The PDK used here is IHP SG13G2 with a modified .lib file: the timing, capacitance and power values were changed, while the .lef, .gds and wire RC files are unchanged. All results below are for the modified .lib, and differ from what the original PDK gives.

`config.mk`:
```
export PLATFORM = ihp-sg13g2
export DESIGN_NAME = alu_operand_sequencer
export DESIGN_NICKNAME = d
export VERILOG_FILES = /design/src/rtl/alu_pkg.sv /design/src/rtl/alu_seq_wait_cnt.sv /design/src/rtl/alu_operand_sequencer.sv
export SDC_FILE = /design/constraint.sdc
export NUM_CORES = 1
export LEC_CHECK = 0
export BUFFER_PORTS_ARGS = -buffer_cell sg13g2_buf_2
export CAP_MARGIN = 0
export CORE_MARGIN = 20
export CORE_UTILIZATION = 46
export DETAILED_ROUTE_END_ITERATION = 10
export HOLD_SLACK_MARGIN = 0.05
export LIB_FILES = /design/modified/sg13g2_stdcell_typ_1p20V_25C.lib
export PLACE_DENSITY = 0.76
export SETUP_SLACK_MARGIN = 0.02
export SLEW_MARGIN = 20
export SYNTH_ARGS = -nofsm -noshare
export SYNTH_HDL_FRONTEND = slang
export SYNTH_SLANG_ARGS = --single-unit
```
`constraint.sdc`:
```
create_clock -name clk -period 1.69 [get_ports clk]
set_input_delay 0.338 -clock clk [delete_from_list [all_inputs] [get_ports clk]]
set_output_delay 0.338 -clock clk [all_outputs]
set_load 0.01 [all_outputs]
```
`src/rtl/alu_pkg.sv`:
```
`default_nettype none
// ============================================================================
//  Module      : alu_pkg
//  Description : Shared types and constants for the ALU operand sequencer:
//                FSM state encoding, opcode flag bit positions and the
//                wait-counter width.
//  Revision    : 1.0 - initial release
// ============================================================================
package alu_pkg;

   // Sequencer FSM states
   typedef enum logic [2:0] {
      S_GET_OP = 3'd0,
      S_GET_A  = 3'd1,
      S_GET_B  = 3'd2,
      S_ISSUE  = 3'd3,
      S_WAIT   = 3'd4,
      S_RESP   = 3'd5
   } seq_state_e;

   // Opcode bit that marks a unary operation (no operand B byte follows)
   localparam int OPC_UNARY_BIT = 6;
   // Opcode bit that requests a carry-in
   localparam int OPC_CARRY_BIT = 7;

   // Wait counter width; covers ALU latencies 1..15
   localparam int CNT_W = 4;

endpackage : alu_pkg
`default_nettype wire

```
`src/rtl/alu_seq_wait_cnt.sv`:
```
`default_nettype none
// ============================================================================
//  Module      : alu_seq_wait_cnt
//  Description : Loadable down-counter with a zero flag. Times the ALU
//                latency while the sequencer sits in WAIT. Saturates at 0.
//  Revision    : 1.0 - initial release
// ============================================================================
module alu_seq_wait_cnt #(
   parameter int CNT_W = 4
) (
   input  logic             clk,
   input  logic             rst_n,
   input  logic             load_i,
   input  logic [CNT_W-1:0] load_val_i,
   input  logic             dec_i,
   output logic             zero_o
);

   logic [CNT_W-1:0] count_q;
   logic [CNT_W-1:0] count_d;

   // Next count: load has priority over decrement; never wraps below zero
   always_comb begin
      count_d = count_q;
      if (load_i) begin
         count_d = load_val_i;
      end else if (dec_i && (count_q != '0)) begin
         count_d = count_q - 1'b1;
      end
   end

   // Count register
   always_ff @(posedge clk or negedge rst_n) begin
      if (!rst_n) begin
         count_q <= '0;
      end else begin
         count_q <= count_d;
      end
   end

   assign zero_o = (count_q == '0);

endmodule : alu_seq_wait_cnt
`default_nettype wire

```
`src/rtl/alu_operand_sequencer.sv`:
```
`default_nettype none
// ============================================================================
//  Module      : alu_operand_sequencer
//  Description : Front end of the ALU datapath. Assembles opcode / operand A
//                / optional operand B from a byte stream, issues the frame
//                with a one-cycle load strobe, waits ALU_LATENCY cycles and
//                returns the captured result and carry-out.
//                Optional feature macro: ALU_SEQ_CARRY_CHAIN_EN - keeps the
//                last carry-out and feeds it back as carry-in for opcodes
//                with the carry bit set (multi-byte add/sub chains).
//  Revision    : 1.0 - initial release
// ============================================================================
module alu_operand_sequencer #(
   parameter int DATA_W      = 8,
   parameter int ALU_LATENCY = 2
) (
   input  logic              clk,
   input  logic              rst_n,
   // Inbound byte stream
   input  logic [DATA_W-1:0] in_data,
   input  logic              in_valid,
   output logic              in_ready,
   // ALU core interface
   output logic [DATA_W-1:0] alu_opcode,
   output logic [DATA_W-1:0] alu_a,
   output logic [DATA_W-1:0] alu_b,
   output logic              alu_cin,
   output logic              alu_load,
   input  logic [DATA_W-1:0] alu_result,
   input  logic              alu_cout,
   // Result stream
   output logic [DATA_W-1:0] res_data,
   output logic              res_cout,
   output logic              res_valid,
   input  logic              res_ready
);

   import alu_pkg::*;

   // Counter preload: the WAIT cycle that sees zero is the capture cycle
   localparam logic [CNT_W-1:0] LAT_LOAD = CNT_W'(ALU_LATENCY - 1);

   seq_state_e        state_q;
   logic              in_ready_q;
   logic              alu_load_q;
   logic              res_valid_q;
   logic [DATA_W-1:0] opcode_q;
   logic [DATA_W-1:0] a_q;
   logic [DATA_W-1:0] b_q;
   logic [DATA_W-1:0] res_data_q;
   logic              res_cout_q;

   logic              w_xfer;
   logic              w_cnt_load;
   logic              w_cnt_dec;
   logic              w_cnt_zero;
   logic              w_capture;

   assign w_xfer     = in_valid && in_ready_q;
   assign w_cnt_load = (state_q == S_ISSUE);
   assign w_cnt_dec  = (state_q == S_WAIT);
   assign w_capture  = (state_q == S_WAIT) && w_cnt_zero;

   alu_seq_wait_cnt #(
      .CNT_W      (CNT_W)
   ) u_wait_cnt (
      .clk        (clk),
      .rst_n      (rst_n),
      .load_i     (w_cnt_load),
      .load_val_i (LAT_LOAD),
      .dec_i      (w_cnt_dec),
      .zero_o     (w_cnt_zero)
   );

   // Frame sequencing FSM with registered handshake/strobe outputs
   always_ff @(posedge clk or negedge rst_n) begin
      if (!rst_n) begin
         state_q     <= S_GET_OP;
         in_ready_q  <= 1'b1;
         alu_load_q  <= 1'b0;
         res_valid_q <= 1'b0;
         opcode_q    <= '0;
         a_q         <= '0;
         b_q         <= '0;
         res_data_q  <= '0;
         res_cout_q  <= 1'b0;
      end else begin
         alu_load_q <= 1'b0;
         case (state_q)
            S_GET_OP: begin
               if (w_xfer) begin
                  opcode_q <= in_data;
                  state_q  <= S_GET_A;
               end
            end
            S_GET_A: begin
               if (w_xfer) begin
                  a_q <= in_data;
                  if (opcode_q[OPC_UNARY_BIT]) begin
                     b_q        <= '0;
                     state_q    <= S_ISSUE;
                     in_ready_q <= 1'b0;
                     alu_load_q <= 1'b1;
                  end else begin
                     state_q <= S_GET_B;
                  end
               end
            end
            S_GET_B: begin
               if (w_xfer) begin
                  b_q        <= in_data;
                  state_q    <= S_ISSUE;
                  in_ready_q <= 1'b0;
                  alu_load_q <= 1'b1;
               end
            end
            S_ISSUE: begin
               state_q <= S_WAIT;
            end
            S_WAIT: begin
               if (w_cnt_zero) begin
                  res_data_q  <= alu_result;
                  res_cout_q  <= alu_cout;
                  res_valid_q <= 1'b1;
                  state_q     <= S_RESP;
               end
            end
            S_RESP: begin
               if (res_ready) begin
                  res_valid_q <= 1'b0;
                  in_ready_q  <= 1'b1;
                  state_q     <= S_GET_OP;
               end
            end
            default: begin
               state_q     <= S_GET_OP;
               in_ready_q  <= 1'b1;
               res_valid_q <= 1'b0;
            end
         endcase
      end
   end

`ifdef ALU_SEQ_CARRY_CHAIN_EN
   logic carry_q;

   // Chain carry: remember the carry-out of every captured result
   always_ff @(posedge clk or negedge rst_n) begin
      if (!rst_n) begin
         carry_q <= 1'b0;
      end else if (w_capture) begin
         carry_q <= alu_cout;
      end
   end

   assign alu_cin = opcode_q[OPC_CARRY_BIT] & carry_q;
`else
   assign alu_cin = opcode_q[OPC_CARRY_BIT];
`endif

   assign in_ready   = in_ready_q;
   assign alu_opcode = opcode_q;
   assign alu_a      = a_q;
   assign alu_b      = b_q;
   assign alu_load   = alu_load_q;
   assign res_data   = res_data_q;
   assign res_cout   = res_cout_q;
   assign res_valid  = res_valid_q;

endmodule : alu_operand_sequencer
`default_nettype wire

```
`ihp-sg13g2_excerpts/config.mk`:
```
# Some lines of ihp-sg13g2/config.mk
# The design's config.mk overrides what is set with ?=.
export DONT_USE_CELLS += \
sg13g2_lgcp_1 \
sg13g2_sighold \
sg13g2_slgcp_1 \
sg13g2_dfrbp_2
export IO_PLACER_V ?= Metal2
export IO_PLACER_H ?= Metal3
export CORE_MARGIN ?= 17.5
export PLACE_DENSITY ?= 0.65
export MIN_ROUTING_LAYER    ?= Metal2
export MAX_ROUTING_LAYER    ?= Metal5
```
`ihp-sg13g2_excerpts/tech.lef`:
```
# Some lines of ihp-sg13g2/lef/sg13g2_tech.lef
LAYER Metal1
  TYPE ROUTING ;
  DIRECTION HORIZONTAL ;
  PITCH 0.42 ;
  WIDTH 0.16 ;
END Metal1
LAYER Metal2
  TYPE ROUTING ;
  DIRECTION VERTICAL ;
  PITCH 0.48 ;
  WIDTH 0.20 ;
END Metal2
LAYER Metal3
  TYPE ROUTING ;
  DIRECTION HORIZONTAL ;
  PITCH 0.42 ;
  WIDTH 0.20 ;
END Metal3
LAYER Metal4
  TYPE ROUTING ;
  DIRECTION VERTICAL ;
  PITCH 0.48 ;
  WIDTH 0.20 ;
END Metal4
LAYER Metal5
  TYPE ROUTING ;
  DIRECTION HORIZONTAL ;
  PITCH 0.42 ;
  WIDTH 0.20 ;
END Metal5
# Some lines of ihp-sg13g2/lef/sg13g2_stdcell.lef
SITE CoreSite
  CLASS CORE ;
  SIZE 0.48 BY 3.78 ;
END CoreSite
```
`ihp-sg13g2_excerpts/setRC.tcl`:
```
# Some lines of ihp-sg13g2/setRC.tcl
# kohm/um and pF/um, for estimates until the routed wires are extracted.
set_layer_rc -layer Metal2 -resistance 2.53519E-03 -capacitance 1.69121E-04
set_layer_rc -layer Metal3 -resistance 1.54329E-03 -capacitance 1.82832E-04
set_layer_rc -layer Metal4 -resistance 6.31424E-04 -capacitance 1.66454E-04
set_layer_rc -layer Metal5 -resistance 6.84051E-04 -capacitance 8.57431E-05
set_wire_rc -signal -resistance 2.07259E-03 -capacitance 1.73072E-04
set_wire_rc -clock -resistance 2.48603E-03 -capacitance 1.44812E-04
```
`ihp-sg13g2_excerpts/modified/cells.lib`:
```
/* modified .lib: these are not the original PDK's values */
/* An excerpt, not the whole library; the values are the modified ones that the flow read. Cells:
   for some kinds of gate, the type with the most total area after synthesis of run 1. Some cells of
   the worst setup path after synthesis of run 1 are included. Some of that path's arcs have their
   delay table, with only the index points near the path's slews and loads. Where several tables fit
   an arc's edges, the slowest sets its delay; tables that set no delay on this path are left out.
   The other tables are samples, cut to their first index points. Everything else is left out. */
/* /design/modified/sg13g2_stdcell_typ_1p20V_25C.lib (modified) */
library (sg13g2_stdcell_typ_1p20V_25C) {
  delay_model : table_lookup;
  capacitive_load_unit (1,pf);
  leakage_power_unit : "1pW";
  time_unit : "1ns";
  voltage_unit : "1V";
  input_threshold_pct_fall : 50;
  input_threshold_pct_rise : 50;
  nom_voltage : 1.2;
  output_threshold_pct_fall : 50;
  output_threshold_pct_rise : 50;
  slew_lower_threshold_pct_fall : 20;
  slew_lower_threshold_pct_rise : 20;
  slew_upper_threshold_pct_fall : 80;
  slew_upper_threshold_pct_rise : 80;
  power_lut_template (POWER_7x7ds1) {
    variable_1 : input_transition_time;
    variable_2 : total_output_net_capacitance;
  }
  lu_table_template (TIMING_DELAY_7x7ds1) {
    variable_1 : input_net_transition;
    variable_2 : total_output_net_capacitance;
  }
  power_lut_template (passive_POWER_7x1ds1) {
    variable_1 : input_transition_time;
  }
  cell (sg13g2_a21oi_1) {
    area : 9.072;
    cell_leakage_power : 64.1071;
    pin (Y) {
      direction : "output";
      function : "!((A1*A2)+B1)";
      timing () {
        related_pin : "A1";
        timing_sense : negative_unate;
        timing_type : combinational;
        cell_rise (TIMING_DELAY_7x7ds1) {
          index_1 ("0.0186, 0.0966");
          index_2 ("0.001, 0.0234");
          values ( \
            "0.0525394, 0.200147", \
            "0.0813655, 0.236501" \
          );
        }
      }
    }
    pin (A1) {
      direction : "input";
      capacitance : 0.00256183;
    }
    pin (A2) {
      direction : "input";
      capacitance : 0.00259207;
    }
    pin (B1) {
      direction : "input";
      capacitance : 0.00244655;
    }
  }
  cell (sg13g2_and4_1) {
    area : 14.5152;
    cell_leakage_power : 92.6645;
    pin (X) {
      direction : "output";
      function : "(A*B*C*D)";
      timing () {
        related_pin : "A";
        timing_sense : positive_unate;
        timing_type : combinational;
        cell_rise (TIMING_DELAY_7x7ds1) {
          index_1 ("0.0186, 0.0966");
          index_2 ("0.001, 0.0234, 0.039");
          values ( \
            "0.125161, 0.216315, 0.26644", \
            "0.158246, 0.250154, 0.30019" \
          );
        }
      }
    }
    pin (A) {
      direction : "input";
      capacitance : 0.00265414;
    }
    pin (B) {
      direction : "input";
      capacitance : 0.00279528;
    }
    pin (C) {
      direction : "input";
      capacitance : 0.00279013;
    }
    pin (D) {
      direction : "input";
      capacitance : 0.00279905;
    }
  }
  cell (sg13g2_buf_2) {
    area : 9.072;
    cell_leakage_power : 88.957;
    pin (X) {
      direction : "output";
      function : "A";
    }
    pin (A) {
      direction : "input";
      capacitance : 0.00261926;
    }
  }
  cell (sg13g2_buf_4) {
    area : 14.5152;
    pin (X) {
      direction : "output";
      function : "A";
      timing () {
        related_pin : "A";
        timing_sense : positive_unate;
        timing_type : combinational;
        cell_fall (TIMING_DELAY_7x7ds1) {
          index_1 ("0.0186, 0.0966, 0.174");
          index_2 ("0.001, 0.0936");
          values ( \
            "0.0949158, 0.192502", \
            "0.151765, 0.250884", \
            "0.189278, 0.291568" \
          );
        }
      }
    }
    pin (A) {
      direction : "input";
      capacitance : 0.00370215;
    }
  }
  cell (sg13g2_dfrbpq_1) {
    area : 48.9888;
    cell_leakage_power : 510.516;
    pin (Q) {
      direction : "output";
      function : "IQ";
      timing () {
        related_pin : "CLK";
        timing_sense : non_unate;
        timing_type : rising_edge;
        cell_fall (TIMING_DELAY_7x7ds1) {
          index_1 ("0.0186, 0.0966");
          index_2 ("0.001, 0.0234, 0.039");
          values ( \
            "0.269999, 0.365957, 0.426529", \
            "0.335815, 0.431993, 0.492805" \
          );
        }
      }
    }
    pin (CLK) {
      direction : "input";
      capacitance : 0.00227114;
      internal_power () {
        rise_power (passive_POWER_7x1ds1) {
          index_1 ("0.0186, 0.0966");
          values ( \
            "0.010384, 0.0100209" \
          );
        }
      }
    }
    pin (D) {
      direction : "input";
      capacitance : 0.00116409;
    }
    pin (RESET_B) {
      direction : "input";
      capacitance : 0.00417106;
    }
    ff (IQ,IQN) {
      clear : "RESET_B'";
      clocked_on : "CLK";
      next_state : "D";
    }
  }
  cell (sg13g2_inv_1) {
    area : 5.4432;
    cell_leakage_power : 32.7617;
    pin (Y) {
      direction : "output";
      function : "!(A)";
      timing () {
        related_pin : "A";
        timing_sense : negative_unate;
        timing_type : combinational;
        cell_rise (TIMING_DELAY_7x7ds1) {
          index_1 ("0.0186, 0.0966");
          index_2 ("0.001, 0.0234, 0.039");
          values ( \
            "0.03496, 0.144325, 0.217833", \
            "0.0677168, 0.216544, 0.292981" \
          );
        }
      }
    }
    pin (A) {
      direction : "input";
      capacitance : 0.00295347;
    }
  }
  cell (sg13g2_mux2_1) {
    area : 18.144;
    cell_leakage_power : 226.632;
    pin (X) {
      direction : "output";
      function : "(!S*A0)+(S*A1)";
      timing () {
        related_pin : "S";
        timing_sense : negative_unate;
        timing_type : combinational;
        when : "(A0 * !A1)";
        cell_rise (TIMING_DELAY_7x7ds1) {
          index_1 ("0.0186, 0.0966, 0.174");
          index_2 ("0.001, 0.0234, 0.039");
          values ( \
            "0.188366, 0.301231, 0.372434", \
            "0.242647, 0.355681, 0.426907", \
            "0.276404, 0.389396, 0.460493" \
          );
        }
      }
      internal_power () {
        related_pin : "S";
        rise_power (POWER_7x7ds1) {
          index_1 ("0.0186, 0.0966");
          index_2 ("0.001, 0.0234");
          values ( \
            "0.00680758, 0.00709303", \
            "0.00673907, 0.00701005" \
          );
        }
      }
    }
    pin (A0) {
      direction : "input";
      capacitance : 0.00211322;
    }
    pin (A1) {
      direction : "input";
      capacitance : 0.0021923;
    }
    pin (S) {
      direction : "input";
      capacitance : 0.00383824;
    }
  }
  cell (sg13g2_nand2_1) {
    area : 7.2576;
    cell_leakage_power : 54.4346;
    pin (Y) {
      direction : "output";
      function : "!(A*B)";
    }
    pin (A) {
      direction : "input";
      capacitance : 0.00268391;
    }
    pin (B) {
      direction : "input";
      capacitance : 0.00276965;
    }
  }
  cell (sg13g2_nand2b_1) {
    area : 9.072;
    pin (Y) {
      direction : "output";
      function : "!(!A_N*B)";
      timing () {
        related_pin : "A_N";
        timing_sense : positive_unate;
        timing_type : combinational;
        cell_fall (TIMING_DELAY_7x7ds1) {
          index_1 ("0.174, 0.3294, 0.6408");
          index_2 ("0.001, 0.0234");
          values ( \
            "0.176854, 0.32612", \
            "0.219683, 0.370633", \
            "0.276422, 0.432092" \
          );
        }
      }
    }
    pin (A_N) {
      direction : "input";
      capacitance : 0.00208523;
    }
    pin (B) {
      direction : "input";
      capacitance : 0.00281359;
    }
  }
  cell (sg13g2_nor2_1) {
    area : 7.2576;
    cell_leakage_power : 71.3142;
    pin (Y) {
      direction : "output";
      function : "!(A+B)";
      internal_power () {
        related_pin : "B";
        rise_power (POWER_7x7ds1) {
          index_1 ("0.0186, 0.0966");
          index_2 ("0.001, 0.0234");
          values ( \
            "0.00148145, 0.00175854", \
            "0.00142613, 0.00159055" \
          );
        }
      }
    }
    pin (A) {
      direction : "input";
      capacitance : 0.0035576;
    }
    pin (B) {
      direction : "input";
      capacitance : 0.0034153;
    }
  }
  cell (sg13g2_nor2_2) {
    area : 10.8864;
    pin (Y) {
      direction : "output";
      function : "!(A+B)";
      timing () {
        related_pin : "A";
        timing_sense : negative_unate;
        timing_type : combinational;
        cell_rise (TIMING_DELAY_7x7ds1) {
          index_1 ("0.0186, 0.0966, 0.174, 0.3294");
          index_2 ("0.001, 0.0234");
          values ( \
            "0.0685466, 0.184793", \
            "0.109147, 0.238203", \
            "0.129787, 0.27967", \
            "0.154236, 0.34536" \
          );
        }
      }
    }
    pin (A) {
      direction : "input";
      capacitance : 0.00678988;
    }
    pin (B) {
      direction : "input";
      capacitance : 0.00655705;
    }
  }
  cell (sg13g2_o21ai_1) {
    area : 9.072;
    cell_leakage_power : 102.578;
    pin (Y) {
      direction : "output";
      function : "!((A1+A2)*B1)";
      timing () {
        related_pin : "A1";
        timing_sense : negative_unate;
        timing_type : combinational;
        cell_rise (TIMING_DELAY_7x7ds1) {
          index_1 ("0.0186, 0.0966");
          index_2 ("0.001, 0.0234");
          values ( \
            "0.130341, 0.436073", \
            "0.185929, 0.499262" \
          );
        }
      }
    }
    pin (A1) {
      direction : "input";
      capacitance : 0.00333783;
    }
    pin (A2) {
      direction : "input";
      capacitance : 0.00330719;
    }
    pin (B1) {
      direction : "input";
      capacitance : 0.00317753;
    }
  }
  cell (sg13g2_or2_1) {
    area : 9.072;
    cell_leakage_power : 98.8097;
    pin (X) {
      direction : "output";
      function : "(A+B)";
      timing () {
        related_pin : "A";
        timing_sense : positive_unate;
        timing_type : combinational;
        cell_rise (TIMING_DELAY_7x7ds1) {
          index_1 ("0.0186, 0.0966, 0.174");
          index_2 ("0.001, 0.0234");
          values ( \
            "0.0738404, 0.160267", \
            "0.122525, 0.209637", \
            "0.153921, 0.242172" \
          );
        }
      }
    }
    pin (A) {
      direction : "input";
      capacitance : 0.00232062;
    }
    pin (B) {
      direction : "input";
      capacitance : 0.00215929;
    }
  }
}
```
(results with the modified .lib)
Word level (Yosys, flattened, before mapping)
Index checks and enable logic that the tools add are counted.

Register bits after elaboration: 43. Latch bits: 0. Bits in writable memories: 0. Memory bits (read-only): 0. Input bits: 21. Output and inout port bits: 37. Word-level logic and storage cells: 65. Memories kept: 0.

Add/sub/neg operators: 1. Multiply operators: 0. Divide/modulo/power cells: 0. Order comparisons: 0. Eq/ne operators: 11. Shifts and indexed selects: 0. Multiplexer cells: 25. Bitwise operators: 2. Reductions and logical operators: 16.

Operators with widths (count): $mux W8 (3); $pmux W3 S6 (1); $pmux W8 S2 (1); $mux W3 (5); $ne A2 B2 Y1 const B (6); $mux W1 (10); $reduce_and A5 Y1 (2); $mux W4 (2); $eq A3 B2 Y1 const B (2); $eq A3 B3 Y1 const B (2); $reduce_and A2 Y1 (3); $logic_not A4 Y1 (1); $pmux W1 S4 (1); $reduce_and A4 Y1 (1); $reduce_bool A2 Y1 (2); $reduce_bool A4 Y1 (1); $reduce_or A4 Y1 (1); $sub A4 B1 Y4 const B (1); $eq A3 B1 Y1 const B (1); $logic_not A3 Y1 (1); $pmux W1 S3 (1); $reduce_and A3 Y1 (1); $reduce_or A3 Y1 (1); $logic_and A1 B1 Y1 (2); 2 further kinds (3).

Longest topological paths before layout
Gate-level depths: netlist of run 1.

Word-level depth: 4. Gate-level depth with buffers: 6. Gate-level depth less buffers: 4.

By module
From an unflattened synthesis of run 1, not the netlist that was laid out.

Cells, all modules: 173. Area, all modules: 3597.8 µm².

By module, submodules not included: alu_operand_sequencer (instances 1, cells each 149, area each 3200.5 µm², seq. area each 1910.6 µm²); alu_seq_wait_cnt (instances 1, cells each 24, area each 397.3 µm², seq. area each 196.0 µm²).

Worst setup path before layout of run 1
No wires, ideal clock.

Kind: register -> register. Start point: reg state_q[0]. End point: reg res_cout_q, in the netlist res_cout. Library setup time: 0.218 ns. Arrival time: 1.460 ns. Data required time: 1.472 ns. Path slack: 0.012 ns. Cell stages (with the launch flop): 6. Buffers on the path: 1. Period minus slack after synthesis: 1.678 ns. Path through: dfrbpq_1 -> nor2_2 -> nand3b_1 -> nand2b_1 -> buf_4 -> mux2_1.

Word-level cells in the longest chain between the ends: 2.

RTL lines: from (decl) (RTL line alu_operand_sequencer.sv:43) `seq_state_e state_q;`; from (signal assigned) (RTL line alu_operand_sequencer.sv:78) `state_q <= S_GET_OP;`; from (signal assigned) (RTL line alu_operand_sequencer.sv:93) `state_q <= S_GET_A;`; from (signal assigned) (RTL line alu_operand_sequencer.sv:101) `state_q <= S_ISSUE;`; $eq A3 B3 Y1 (RTL line alu_operand_sequencer.sv:89) `case (state_q)`; $reduce_and A2 Y1 (no source line); to (signal assigned) (RTL line alu_operand_sequencer.sv:123) `res_cout_q <= alu_cout;`; to (decl) (RTL line alu_operand_sequencer.sv:51) `logic res_cout_q;`.

No other way between the ends. A chain may end at the register's enable or synchronous reset.

Final worst setup path of run 1
Start point: reg state_q[1]. End point: reg res_data_q[7], in the netlist res_data[7].

Word-level cells in the longest chain between the ends: 2.

RTL lines: $eq A3 B3 Y1 (RTL line alu_operand_sequencer.sv:89); $reduce_and A2 Y1 (no source line); to (signal assigned) (RTL line alu_operand_sequencer.sv:122) `res_data_q <= alu_result;`; to (decl) (RTL line alu_operand_sequencer.sv:50) `logic [DATA_W-1:0] res_data_q;`.

No other way between the ends.

Cells and area after synthesis of run 1, for the excerpt's cell types
Instances and area: dfrbpq_1 (count 43, area of all instances 2106.5 µm²); mux2_1 (count 26, area of all instances 471.7 µm²); nor2_1 (count 20, area of all instances 145.2 µm²); o21ai_1 (count 8, area of all instances 72.6 µm²); nand2_1 (count 9, area of all instances 65.3 µm²); a21oi_1 (count 6, area of all instances 54.4 µm²); buf_2 (count 4, area of all instances 36.3 µm²); buf_4 (count 2, area of all instances 29.0 µm²); or2_1 (count 3, area of all instances 27.2 µm²); inv_1 (count 4, area of all instances 21.8 µm²); nor2_2 (count 2, area of all instances 21.8 µm²); nand2b_1 (count 2, area of all instances 18.1 µm²); and4_1 (count 1, area of all instances 14.5 µm²); other types (8) (count 26, area of all instances 250.4 µm²); all cells (count 156, area of all instances 3334.9 µm²).

Cell delays on the worst setup path before layout of run 1
No wires, ideal clock.

Kind: register -> register. Clock arrival at the launching flip-flop: 0.0000 ns.

Arc by arc: dfrbpq_1 (pins CLK -> Q, transitions rise -> fall, slew at the input 0.0000 ns, fanout 8, load 0.0258 pF, cell delay 0.3596 ns); nor2_2 (pins A -> Y, transitions fall -> rise, slew at the input 0.1504 ns, fanout 2, load 0.0058 pF, cell delay 0.1539 ns); nand3b_1 (pins B -> Y, transitions rise -> fall, slew at the input 0.0970 ns, fanout 6, load 0.0168 pF, cell delay 0.2823 ns); nand2b_1 (pins A_N -> Y, transitions fall -> fall, slew at the input 0.2550 ns, fanout 2, load 0.0074 pF, cell delay 0.2417 ns); buf_4 (pins A -> X, transitions fall -> fall, slew at the input 0.1170 ns, fanout 10, load 0.0357 pF, cell delay 0.1991 ns); mux2_1 (pins S -> X, transitions fall -> rise, slew at the input 0.0676 ns, fanout 1, load 0.0012 pF, cell delay 0.2233 ns).

Arrival time: 1.4600 ns. Data required time: 1.4722 ns. Path slack: 0.0122 ns.

(results with the modified .lib)
==> Implementation_results.wiki, run 1 <==
{| class="wikitable"
! Metric !! Value
|-
| # nets final || 266
|-
| CTS buffer count || 9
|-
| Peak VDD IR || 6.02 mV
|-
| Overall global routing resource usage || 5.82%
|-
| Height of the die || 125 um
|-
| Max-capacitance violation count || 0
|-
| Clock latency on the worst-skew pair || 0.37 ns
|-
| Clock slew seen by the registers of the worst setup and hold paths || 0.06 ns
|-
| Hold Buf Count CTS || 0
|-
| YS warnings || 1
|-
| Pwr Total || 0.00325 W
|-
| Die Footprint || 15700 um2
|-
| Setup crit end || res_data[7]
|-
| Number of cells on the worst reg-to-reg path || 5
|-
| Launch point of the worst path || state_q[1]
|-
| Post-DR vias/cell || 5.56
|-
| Finish-stage setup viols || 0
|-
| Remaining number of nets flagged by the antenna check after routing || 0
|-
| Filler Cell Count || 357
|-
| Unrepaired setup endpoints after global routing || true
|-
| Top-Level Pins || 58
|-
| Post-layout min period || 1.66 ns
|-
| Final Routed Wirelength || 6570 um
|-
| DR DRC count || 0
|-
| Pins over their fanout limit || 0
|-
| Reg-to-Reg Start || state_q[1]
|-
| Post-synth cell types || 21
|-
| Horizontal die dimension || 125 um
|-
| Top-count cell post-synth || sg13g2_dfrbpq_1
|-
| Fraction of layout cells with a size suffix above 1 || 35.2%
|-
| Kind of critical path || reg -> reg
|-
| Leakage power total || 150 nW
|-
| Global-route congestion overflow total || 0
|-
| Slew headroom || 88.5%
|-
| Syn Nets || 177
|-
| Starting utilization of the core area || 49.4%
|-
| Clock root buffer master || sg13g2_buf_4
|-
| Sort of element at the end of the critical path || flop
|-
| Crit path arrival time || 1.81 ns
|-
| Avg Cell Area, Syn || 21.4 um2
|-
| Top cell type's share of synthesized area || 63.2%
|-
| Metal3 Track Usage GR || 9.07%
|-
| Initial DRC count || 59
|-
| Diode insertion count for antenna repair || 0
|-
| Critical path data required time || 1.85 ns
|-
| Number of standard-cell rows in the floorplan || 21
|-
| Most instantiated flip-flop cell in the synthesis netlist || sg13g2_dfrbpq_1
|-
| Cell area after placement || 3970 um2
|-
| Flop2flop setup slack || 0.03 ns
|-
| CTS tree || built
|-
| Startpoint type of the worst setup path || flop
|-
| Overall via count from detail_route || 1391
|-
| Maximum number of pins on one net before global-route repair || 9
|-
| Estimated wirelength of the detail-placed design || 5090 um
|-
| Metal4 track demand over resource in global routing || 0%
|-
| Tightest Pin Transition || 0.290 ns
|-
| Biggest area contributors in the synthesized netlist || sg13g2_dfrbpq_1 (63%), sg13g2_mux2_1 (14%), sg13g2_nor2_1 (4.4%)
|-
| Post-layout utilization of the core || 63.1%
|-
| Crit-path max FO || 4
|-
| Routed length per placed instance || 26.3 um
|-
| Flip-flop and latch count after synthesis || 43
|-
| Post-route worst setup slack || 0.0318 ns
|-
| Global-route layer with the greatest usage || Metal2
|-
| Combined area of all synthesized cells || 3330 um2
|-
| Post-synthesis instance total || 156
|-
| Setup slack after placement || -0.0439 ns
|-
| Status || completed
|-
| Number of input and output port buffers inserted || 57
|-
| Final-report max-slew violation count || 0
|-
| Cell accounting for the most synthesized area || sg13g2_dfrbpq_1
|-
| Post-route standard cell area excluding fillers || 4260 um2
|-
| Depth of the CTS H-tree || 3
|-
| Core region area || 6740 um2
|-
| Tcrit/Tclk final || 98.1%
|-
| Metal2 demand-to-capacity share in global routing || 14.9%
|-
| Tap Cells || 0
|-
| Timing-limited maximum frequency || 603 MHz
|-
| Destination of the worst register-to-register timing path || res_data[7]
|-
| First-pass DRT Iterations || 4
|-
| Areal power density over the cells || 764 nW/um2
|-
| Maximum count of clock buffers along a single path || 2
|-
| Top post-synthesis cells by count || sg13g2_dfrbpq_1 (43), sg13g2_mux2_1 (26), sg13g2_nor2_1 (20)
|-
| Number of global-route vias before repair || 1514
|-
| Number of antenna violations at the first check in global routing || 0
|-
| Sequential cell area fraction in the yosys report || 63.2%
|-
| Num Clock Sinks || 43
|-
| Path category of the worst min-delay check || in -> reg
|-
| Area added between synthesis and finish || 27.7%
|-
| Total count of hold-check failures in the final report || 0
|-
| Final Skew || 0.00801 ns
|-
| Wire length of the first global-routing pass || 9880 um
|-
| Gpl congestion || 0.526
|}
[state kept, by name, summed over array words and instances (netlist names)]
name / cells
alu_b: 8
u_wait_cnt.count_q: 4
alu_opcode: 8
in_ready: 1
res_cout: 1
state_q: 3
alu_load: 1
alu_a: 8
res_data: 8
res_valid: 1
[worst max-delay path: stages, from the launching register on]
cell and delay [ns]:
sg13g2_dfrbpq_2 0.39, sg13g2_nor2_2 0.16, sg13g2_nand3b_1 0.18, sg13g2_nand2b_2 0.27, sg13g2_buf_2 0.22, sg13g2_mux2_1 0.23
[power by group]
part / total [W] / internal [W] / switching [W]
combinational: 0.000865 / 0.000408 / 0.000457
clock: 0.000379 / 0.000175 / 0.000205
sequential: 0.00201 / 0.00185 / 0.000155
[per-stage QoR]
stage	cells	hold WS [ns]	setup TNS [ns]
floorplan	156	0.488	0
global placement	229	0.518	-0.0632
global route	250	0.264	-0.687
CTS	248	0.287	0
finish	250	0.292	0
detailed placement	229	0.541	-0.251
[worst min-delay path by stage]
| stage | from | end | depth (start not counted) |
|---|---|---|---|
| finish | alu_result[3] | res_data[3] | 2 |
| global route | alu_cout | res_cout | 2 |
| CTS | alu_result[7] | res_data[7] | 2 |
| detailed placement | u_wait_cnt.count_q[3] | u_wait_cnt.count_q[3] | 2 |
| global placement | u_wait_cnt.count_q[3] | u_wait_cnt.count_q[3] | 2 |
| floorplan | u_wait_cnt.count_q[3] | u_wait_cnt.count_q[3] | 2 |
[routing by layer]
metal | routed length [um] | vias up | part of all wire, %
Metal5 | 0 | - | 0
Metal4 | 76 | 0 | 1.2
Metal3 | 2980 | 16 | 45
Metal2 | 3510 | 621 | 53
Metal1 | - | 754 | -
[what timing repair did]
| item | in CTS | in global routing |
|---|---|---|
| resized for setup | 6 | 9 |
| setup buffers | 3 | 4 |
| pin swaps | 1 | 4 |
| endpoints found under the setup margin | 25 | 30 |
[cells by family (layout without fill, tap and decap cells)]
| family | Yosys count | in the layout | synth area share (%) |
|---|---|---|---|
| buf+inv | 12 | 106 | 3.05 |
| simple gates | 60 | 60 | 15.4 |
| mux | 26 | 26 | 14.1 |
| flops | 43 | 43 | 63.2 |
| compound gates | 15 | 15 | 4.24 |
[placed cells by master, fill, tap and decap left out, drive strengths merged]
master	synthesis	routed
nand2	9	9
nor2b	2	2
o21ai	8	8
nand3b	3	3
a21oi	6	6
nor3	10	10
nand3	6	6
nand2b	2	2
buf	8	102
nand4	1	1
mux2	26	26
inv	4	4
nor2	22	22
and2	1	1
a221oi	1	1
dfrbpq	43	43
and4	1	1
or2	3	3
[final cells by class]
cell class / count / area, um2 / area share, %
multi-input combinational: 101 / 1140 / 26.8
clock buffer: 16 / 181 / 4.26
timing repair buffer: 86 / 798 / 18.7
inverter: 4 / 25.4 / 0.597
sequential: 43 / 2110 / 49.6
Note: power is estimated with default switching activity, not from simulation.
==> run 2, diff against run 1 <==
==> constraint.sdc (replaced) <==
create_clock -name clk -period 1.69 [get_ports clk]
set_input_delay 0.2535 -clock clk [delete_from_list [all_inputs] [get_ports clk]]
set_output_delay 0.2535 -clock clk [all_outputs]
set_load 0.01 [all_outputs]
(results with the modified .lib)
==> Implementation_results.wiki, run 2 (synthesized netlist as in run 1, its figures left out) <==
{| class="wikitable"
! Metric !! Value
|-
| Wire length of the first global-routing pass || 9610 um (was 9880 um)
|-
| Placed Cells incl. Taps || 230 (was 229)
|-
| FF/Latch Area || 2110 um2 (about the same)
|-
| Leading cell type in the layout, fill and taps excluded || sg13g2_buf_2 (unchanged)
|-
| DR DRC count || 0 (unchanged)
|-
| Global-route layer with the greatest usage || Metal2 (unchanged)
|-
| Num Clock Sinks || 43 (unchanged)
|-
| Initial DRC count || 85 (was 59)
|-
| Timing-limited maximum frequency || 592 MHz (was 603 MHz)
|-
| Post-layout min period || 1.69 ns (was 1.66 ns)
|-
| Crit path arrival time || 1.85 ns (was 1.81 ns)
|-
| Height of the die || 125 um (unchanged)
|-
| Destination of the worst register-to-register timing path || res_data[2] (was res_data[7])
|-
| Diode insertion count for antenna repair || 0 (unchanged)
|-
| Maximum count of clock buffers along a single path || 2 (unchanged)
|-
| Metal3 Track Usage GR || 9.64% (was 9.07%)
|-
| First-pass DRT Iterations || 4 (unchanged)
|-
| Post-route Metal2 wirelength || 3360 um (was 3510 um)
|-
| Final-report max-slew violation count || 0 (unchanged)
|-
| Clk pwr share || 11.4% (was 11.7%)
|-
| # nets final || 268 (was 266)
|-
| Path category of the worst min-delay check || in -> reg (unchanged)
|-
| Total count of hold-check failures in the final report || 0 (unchanged)
|-
| Peak VDD IR || 7.06 mV (was 6.02 mV)
|-
| Share of power burned in registers || 62.0% (was 61.8%)
|-
| Post-layout utilization of the core || 62.9% (was 63.1%)
|-
| Crit-path max FO || 8 (was 4)
|-
| Remaining number of nets flagged by the antenna check after routing || 0 (unchanged)
|-
| Post-DR vias/cell || 5.49 (was 5.56)
|-
| Sw power || 0.000804 W (was 0.000817 W)
|-
| Tightest Pin Transition || 0.296 ns (was 0.290 ns)
|-
| Leakage power total || 154 nW (was 150 nW)
|-
| CTS buffer count || 9 (unchanged)
|-
| Metal2 demand-to-capacity share in global routing || 14.0% (was 14.9%)
|-
| Gpl congestion || 0.525 (was 0.526)
|-
| Number of standard-cell rows in the floorplan || 21 (unchanged)
|-
| Maximum number of pins on one net before global-route repair || 9 (unchanged)
|-
| Final Routed Wirelength || 6450 um (was 6570 um)
|-
| Setup crit end || res_data[2] (was res_data[7])
|-
| Startpoint type of the worst setup path || flop (unchanged)
|-
| Unrepaired setup endpoints after global routing || true (unchanged)
|-
| Top-Level Pins || 58 (unchanged)
|-
| Overall global routing resource usage || 5.79% (was 5.82%)
|-
| Fraction of layout cells with a size suffix above 1 || 34.0% (was 35.2%)
|-
| Sort of element at the end of the critical path || flop (unchanged)
|-
| Area added between synthesis and finish || 27.3% (was 27.7%)
|-
| Final Non-Filler Cells || 250 (unchanged)
|-
| Depth of the CTS H-tree || 3 (unchanged)
|-
| Metal4 routed WL || 144 um (was 76 um)
|-
| Core region area || 6740 um2 (unchanged)
|-
| Estimated wirelength of the detail-placed design || 4940 um (was 5090 um)
|-
| Commonest non-fill, non-tap cells in the layout || sg13g2_buf_2 (62), sg13g2_dfrbpq_1 (40), sg13g2_buf_1 (27) (was sg13g2_buf_2 (65), sg13g2_dfrbpq_1 (41), sg13g2_mux2_1 (26))
|-
| Metal4 track demand over resource in global routing || 0.0300% (was 0%)
|-
| CTS tree || built (unchanged)
|-
| Clock latency on the worst-skew pair || 0.37 ns (about the same)
|-
| Tap Cells || 0 (unchanged)
|-
| Kind of critical path || reg -> reg (unchanged)
|-
| Tcrit/Tclk final || 100% (was 98.1%)
|-
| Clock slew seen by the registers of the worst setup and hold paths || 0.07 ns (was 0.06 ns)
|-
| Number of input and output port buffers inserted || 57 (unchanged)
|-
| Number of cells on the worst reg-to-reg path || 5 (unchanged)
|-
| Pins over their fanout limit || 0 (unchanged)
|-
| Number of global-route vias before repair || 1498 (was 1514)
|-
| Global-route congestion overflow total || 0 (unchanged)
|-
| Hold Buf Count CTS || 0 (unchanged)
|-
| Horizontal die dimension || 125 um (unchanged)
|-
| Finish-stage setup viols || 0 (unchanged)
|-
| Number of antenna violations at the first check in global routing || 0 (unchanged)
|-
| Worst hold slack || 0.191 ns (was 0.292 ns)
|-
| Areal power density over the cells || 762 nW/um2 (was 764 nW/um2)
|-
| Max-capacitance violation count || 0 (unchanged)
|-
| Filler Cell Count || 344 (was 357)
|-
| Slew headroom || 88.2% (was 88.5%)
|-
| Overall via count from detail_route || 1373 (was 1391)
|-
| Accumulated negative setup slack || 0 ns (unchanged)
|-
| Reg-to-Reg Start || state_q[1] (unchanged)
|-
| Critical path data required time || 1.85 ns (about the same)
|-
| Share of total power consumed by net switching || 24.8% (was 25.1%)
|-
| Logic gate share of total power || 26.6% (about the same)
|-
| Clock root buffer master || sg13g2_buf_4 (unchanged)
|-
| Flop2flop setup slack || 0.0008 ns (was 0.03 ns)
|-
| Area used by multi-input combinational logic || 1140 um2 (unchanged)
|-
| Final Skew || 0.00914 ns (was 0.00801 ns)
|-
| Launch point of the worst path || state_q[1] (unchanged)
|-
| Status || completed (unchanged)
|-
| Die Footprint || 15700 um2 (unchanged)
|-
| Internal power component || 0.00243 W (was 0.00244 W)
|-
| Starting utilization of the core area || 49.4% (unchanged)
|-
| Routed length per placed instance || 25.8 um (was 26.3 um)
|-
| Total length of routed Metal3 wires || 2950 um (was 2980 um)
|}
run 2: metrics by stage:
step | instance area, um2 | setup slack, ns | power [W]
after global routing | 4240 | -0.197 | 0.00341
final | 4240 | 0.000778 | 0.00323
after detailed placement | 3960 | -0.0552 | 0.00287
after CTS | 4180 | 0.00441 | 0.00324
after floorplan | 3350 | 0.0306 | 0.00245
after global placement | 3960 | -0.00891 | 0.00285
run 2: layout make-up:
class	count	area share, %
Multi-Input combinational cell	101	26.9
Clock buffer	14	3.93
Timing Repair Buffer	88	18.8
Inverter	4	0.556
Sequential cell	43	49.8
run 2: worst min path at each step:
stage | startpoint | endpoint | slack (ns) | depth (start not counted)
finish | alu_result[7] | res_data[7] | 0.19 | 2
global placement | u_wait_cnt.count_q[3] | u_wait_cnt.count_q[3] | 0.53 | 2
global route | alu_result[7] | res_data[7] | 0.15 | 2
detailed placement | res_data[5] | res_data[5] | 0.55 | 1
CTS | alu_result[7] | res_data[7] | 0.17 | 2
floorplan | rst_n | alu_a[0] | 0.42 | 0
run 2: power by group through the flow:
| stage | logic [W] | registers (W) | clock network [W] |
|---|---|---|---|
| global route | 0.000959 | 0.00204 | 0.000415 |
| CTS | 0.000853 | 0.00201 | 0.000380 |
| floorplan | 0.000361 | 0.00208 | 0 |
| finish | 0.000860 | 0.00201 | 0.000368 |
| detailed placement | 0.000843 | 0.00203 | 0 |
| global placement | 0.000828 | 0.00202 | 0 |
run 2: timing repair:
action                                  CTS  global route
gates resized for setup                   4            10
pin swaps                                 3             6
endpoints found under the setup margin   33            32
setup buffers                             3             3
run 2: routing by layer:
metal,vias to the layer above,part of all wire [%]
Metal1,760,-
Metal2,589,52
Metal3,24,46
Metal4,0,2.2
Metal5,-,0
run 2: critical path, stage by stage (launching register included):
cell and delay, ns:
sg13g2_dfrbpq_2 0.39, sg13g2_nor2_2 0.18, sg13g2_nand3b_1 0.21, sg13g2_nand2b_2 0.27, sg13g2_buf_8 0.20, sg13g2_mux2_1 0.23
==> run 3, diff against run 2 <==
Settings changed: CORE_UTILIZATION 46 to 47, PLACE_DENSITY 0.76 to 0.77, SYNTH_HIERARCHICAL set to 1.
(results with the modified .lib)
==> Implementation_results.wiki, run 3 <==
{| class="wikitable"
! Metric !! Value
|-
| Status || completed (unchanged)
|-
| Post-synthesis instance total || 173 (was 156)
|-
| Areal power density over the cells || 736 nW/um2 (was 762 nW/um2)
|-
| Wire length of the first global-routing pass || 11000 um (was 9610 um)
|-
| Tightest Pin Transition || 0.316 ns (was 0.296 ns)
|-
| Dominant delay contributor by cell family on the critical path || simple AND/OR/NAND/NOR gates (unchanged)
|-
| Horizontal die dimension || 127 um (was 125 um)
|-
| Setup crit end || alu_b[5] (was res_data[2])
|-
| Post-DR vias/cell || 5.73 (was 5.49)
|-
| Pwr Total || 0.00338 W (was 0.00323 W)
|-
| Number of antenna violations at the first check in global routing || 0 (unchanged)
|-
| Combined area of all synthesized cells || 3600 um2 (was 3330 um2)
|-
| Number of global-route vias before repair || 1682 (was 1498)
|-
| YS warnings || 4 (was 1)
|-
| Hold Buf Count CTS || 0 (unchanged)
|-
| Kind of critical path || reg -> reg (unchanged)
|-
| Critical path data required time || 1.80 ns (was 1.85 ns)
|-
| Max-capacitance violation count || 0 (unchanged)
|-
| Cell with the largest stage delay on the worst path || sg13g2_dfrbpq_2 (unchanged)
|-
| Area added between synthesis and finish || 27.7% (was 27.3%)
|-
| Top cell type's share of synthesized area || 58.5% (was 63.2%)
|-
| Most instantiated flip-flop cell in the synthesis netlist || sg13g2_dfrbpq_1 (unchanged)
|-
| Top post-synthesis cells by count || sg13g2_dfrbpq_1 (43), sg13g2_mux2_1 (26), sg13g2_nor4_1 (16) (was sg13g2_dfrbpq_1 (43), sg13g2_mux2_1 (26), sg13g2_nor2_1 (20))
|-
| Flop2flop setup slack || 0.03 ns (was 0.0008 ns)
|-
| # nets final || 291 (was 268)
|-
| Routed length per placed instance || 26.0 um (was 25.8 um)
|-
| Core region area || 7220 um2 (was 6740 um2)
|-
| Sw power || 0.000915 W (was 0.000804 W)
|-
| Post-route worst setup slack || 0.0344 ns (was 0.000778 ns)
|-
| Avg Cell Area, Syn || 20.8 um2 (was 21.4 um2)
|-
| Sort of element at the end of the critical path || flop (unchanged)
|-
| Sequential cell area fraction in the yosys report || 58.5% (was 63.2%)
|-
| Timing-limited maximum frequency || 604 MHz (was 592 MHz)
|-
| CTS tree || built (unchanged)
|-
| Number of cells on the worst reg-to-reg path || 5 (unchanged)
|-
| Cell accounting for the most synthesized area || sg13g2_dfrbpq_1 (unchanged)
|-
| Number of input and output port buffers inserted || 57 (unchanged)
|-
| Crit-path max FO || 8 (unchanged)
|-
| Global-route congestion overflow total || 0 (unchanged)
|-
| Logic gate share of total power || 30.7% (was 26.6%)
|-
| Peak VDD IR || 7.27 mV (was 7.06 mV)
|-
| Number of standard-cell rows in the floorplan || 22 (was 21)
|-
| Unrepaired setup endpoints after global routing || true (unchanged)
|-
| Initial DRC count || 82 (was 85)
|-
| First-pass DRT Iterations || 4 (unchanged)
|-
| DR DRC count || 0 (unchanged)
|-
| Destination of the worst register-to-register timing path || alu_b[5] (was res_data[2])
|-
| Post-layout utilization of the core || 63.6% (was 62.9%)
|-
| Final Routed Wirelength || 7090 um (was 6450 um)
|-
| Final-report max-slew violation count || 0 (unchanged)
|-
| Leakage power total || 161 nW (was 154 nW)
|-
| Gpl congestion || 0.530 (was 0.525)
|-
| Filler Cell Count || 353 (was 344)
|-
| Reg-to-Reg Start || state_q[0] (was state_q[1])
|-
| Share of total power consumed by net switching || 27.0% (was 24.8%)
|-
| Top-count cell post-synth || sg13g2_dfrbpq_1 (unchanged)
|-
| Clock slew seen by the registers of the worst setup and hold paths || 0.07 ns (about the same)
|-
| Fraction of layout cells with a size suffix above 1 || 35.5% (was 34.0%)
|-
| Height of the die || 127 um (was 125 um)
|-
| Overall via count from detail_route || 1563 (was 1373)
|-
| Estimated wirelength of the detail-placed design || 5460 um (was 4940 um)
|-
| Top-Level Pins || 58 (unchanged)
|-
| Pins over their fanout limit || 0 (unchanged)
|-
| Commonest non-fill, non-tap cells in the layout || sg13g2_buf_2 (60), sg13g2_dfrbpq_1 (39), sg13g2_buf_1 (34) (was sg13g2_buf_2 (62), sg13g2_dfrbpq_1 (40), sg13g2_buf_1 (27))
|-
| CP Cell Sequence || buf_8 > nand2b_1 > buf_8 > nor4_1 > nor4_1 (was nor2_2 > nand3b_1 > nand2b_2 > buf_8 > mux2_1)
|-
| Biggest area contributors in the synthesized netlist || sg13g2_dfrbpq_1 (59%), sg13g2_mux2_1 (13%), sg13g2_nor4_1 (4.8%) (was sg13g2_dfrbpq_1 (63%), sg13g2_mux2_1 (14%), sg13g2_nor2_1 (4.4%))
|-
| Maximum number of pins on one net before global-route repair || 9 (unchanged)
|-
| Flip-flop and latch count after synthesis || 43 (unchanged)
|-
| Logic depth of the worst setup path including buffers || 5 (unchanged)
|-
| Path category of the worst min-delay check || in -> reg (unchanged)
|-
| Tcrit/Tclk final || 98.0% (was 100%)
|-
| Post-synth cell types || 31 (was 21)
|-
| Overall global routing resource usage || 6.25% (was 5.79%)
|-
| Tap Cells || 0 (unchanged)
|-
| Share of power burned in registers || 58.5% (was 62.0%)
|-
| Num Clock Sinks || 43 (unchanged)
|-
| Clk pwr share || 10.8% (was 11.4%)
|-
| Diode insertion count for antenna repair || 0 (unchanged)
|-
| Setup slack after placement || -0.0658 ns (was -0.0552 ns)
|-
| Starting utilization of the core area || 49.8% (was 49.4%)
|-
| Crit path arrival time || 1.77 ns (was 1.85 ns)
|-
| Clock root buffer master || sg13g2_buf_4 (unchanged)
|-
| Clock latency on the worst-skew pair || 0.37 ns (about the same)
|-
| Depth of the CTS H-tree || 3 (unchanged)
|-
| Launch point of the worst path || state_q[0] (was state_q[1])
|-
| Post-layout min period || 1.66 ns (was 1.69 ns)
|-
| Maximum count of clock buffers along a single path || 2 (unchanged)
|-
| Die Footprint || 16300 um2 (was 15700 um2)
|-
| CTS buffer count || 9 (unchanged)
|-
| Final Skew || 0.00799 ns (was 0.00914 ns)
|-
| Maximum single-stage delay on the critical path || 0.40 ns (was 0.39 ns)
|-
| Remaining number of nets flagged by the antenna check after routing || 0 (unchanged)
|-
| Slew headroom || 87.4% (was 88.2%)
|-
| Startpoint type of the worst setup path || flop (unchanged)
|-
| Buffering stage count on the worst path with inverters included || 2 (was 1)
|-
| Internal power component || 0.00247 W (was 0.00243 W)
|-
| Finish-stage setup viols || 0 (unchanged)
|-
| Total count of hold-check failures in the final report || 0 (unchanged)
|-
| Leading cell type in the layout, fill and taps excluded || sg13g2_buf_2 (unchanged)
|}
-- run 3: cell types whose count changed in the layout (fill, tap and decap cells not counted), sizes merged, moves of 3 or more --
| cell | before | now |
|---|---|---|
| nor2b | 2 | 5 |
| nand3 | 6 | 3 |
| a21oi | 6 | 15 |
| nor3 | 10 | 3 |
| nor2 | 22 | 14 |
| a22oi | 0 | 3 |
| nand2b | 2 | 6 |
| nor4 | 0 | 17 |
| tielo | 0 | 3 |
| nand2 | 9 | 3 |
| buf | 102 | 110 |
-- run 3: cell families (layout without fill, tap and decap cells) --
| logic type | count (synthesis) | count (layout) | share of synthesized area [%] |
|---|---|---|---|
| AND/OR/NAND/NOR | 59 | 59 | 16.2 |
| multiplexers | 26 | 26 | 13.1 |
| other | 2 | 4 | 0.403 |
| AO/OA/AOI/OAI | 25 | 25 | 6.55 |
| buffers and inverters | 18 | 116 | 5.14 |
| flip-flops | 43 | 43 | 58.5 |
-- run 3: worst reg2reg max path: stages, from the launching register on --
cell             delay (ns)
sg13g2_dfrbpq_2        0.40
sg13g2_buf_8           0.16
sg13g2_nand2b_1        0.19
sg13g2_buf_8           0.20
sg13g2_nor4_1          0.25
sg13g2_nor4_1          0.20
-- run 3: per-layer routing --
metal / vias to the layer above / share of wire, % / routed length [um] / GRT usage, %
Metal2: 706 / 54 / 3820 / 15.8
Metal1: 843 / - / - / -
Metal4: 0 / 0.68 / 48 / 0
Metal5: - / 0 / 0 / 0
Metal3: 14 / 45 / 3220 / 9.91
-- run 3: worst min-delay path by stage --
stage                     slack, ns          start     endpoint  cells after the start
final                          0.21  alu_result[7]  res_data[7]                      2
after global routing           0.18  alu_result[0]  res_data[0]                      2
after CTS                      0.20  alu_result[0]  res_data[0]                      2
after detailed placement       0.55       alu_b[0]     alu_b[0]                      2
after global placement         0.52       alu_b[2]     alu_b[2]                      2
after floorplan                0.42          rst_n     alu_a[0]                      0
-- run 3: stage by stage --
step	setup TNS, ns	instances	instance area, um2	hold WS [ns]
floorplan	0	175	3610	0.423
global placement	0	250	4230	0.523
detailed placement	-0.123	250	4230	0.547
CTS	0	268	4450	0.203
global route	-0.155	273	4590	0.176
finish	0	273	4590	0.210
-- run 3: what timing repair did --
action,CTS,global route
pin swaps,1,9
setup endpoints to repair,19,21
setup buffers,4,5
gates resized for setup,8,17
-- run 3: final cells by class --
cell class | instances | area [um2] | share of cell area, %
repair buffers | 96 | 893 | 19.4
clock buffers | 14 | 167 | 3.63
tie cells | 4 | 29.0 | 0.632
multi-input cells | 110 | 1360 | 29.5
inverters | 6 | 34.5 | 0.750
flip-flops and latches | 43 | 2110 | 46.0
-- run 3: power groups by stage --
stage	sequential (W)	combinational, W	clock [W]
after floorplan	0.00204	0.000513	0
after global placement	0.00198	0.000931	0
after detailed placement	0.00199	0.000949	0
after CTS	0.00198	0.000977	0.000373
after global routing	0.00201	0.00116	0.000421
final	0.00198	0.00104	0.000365
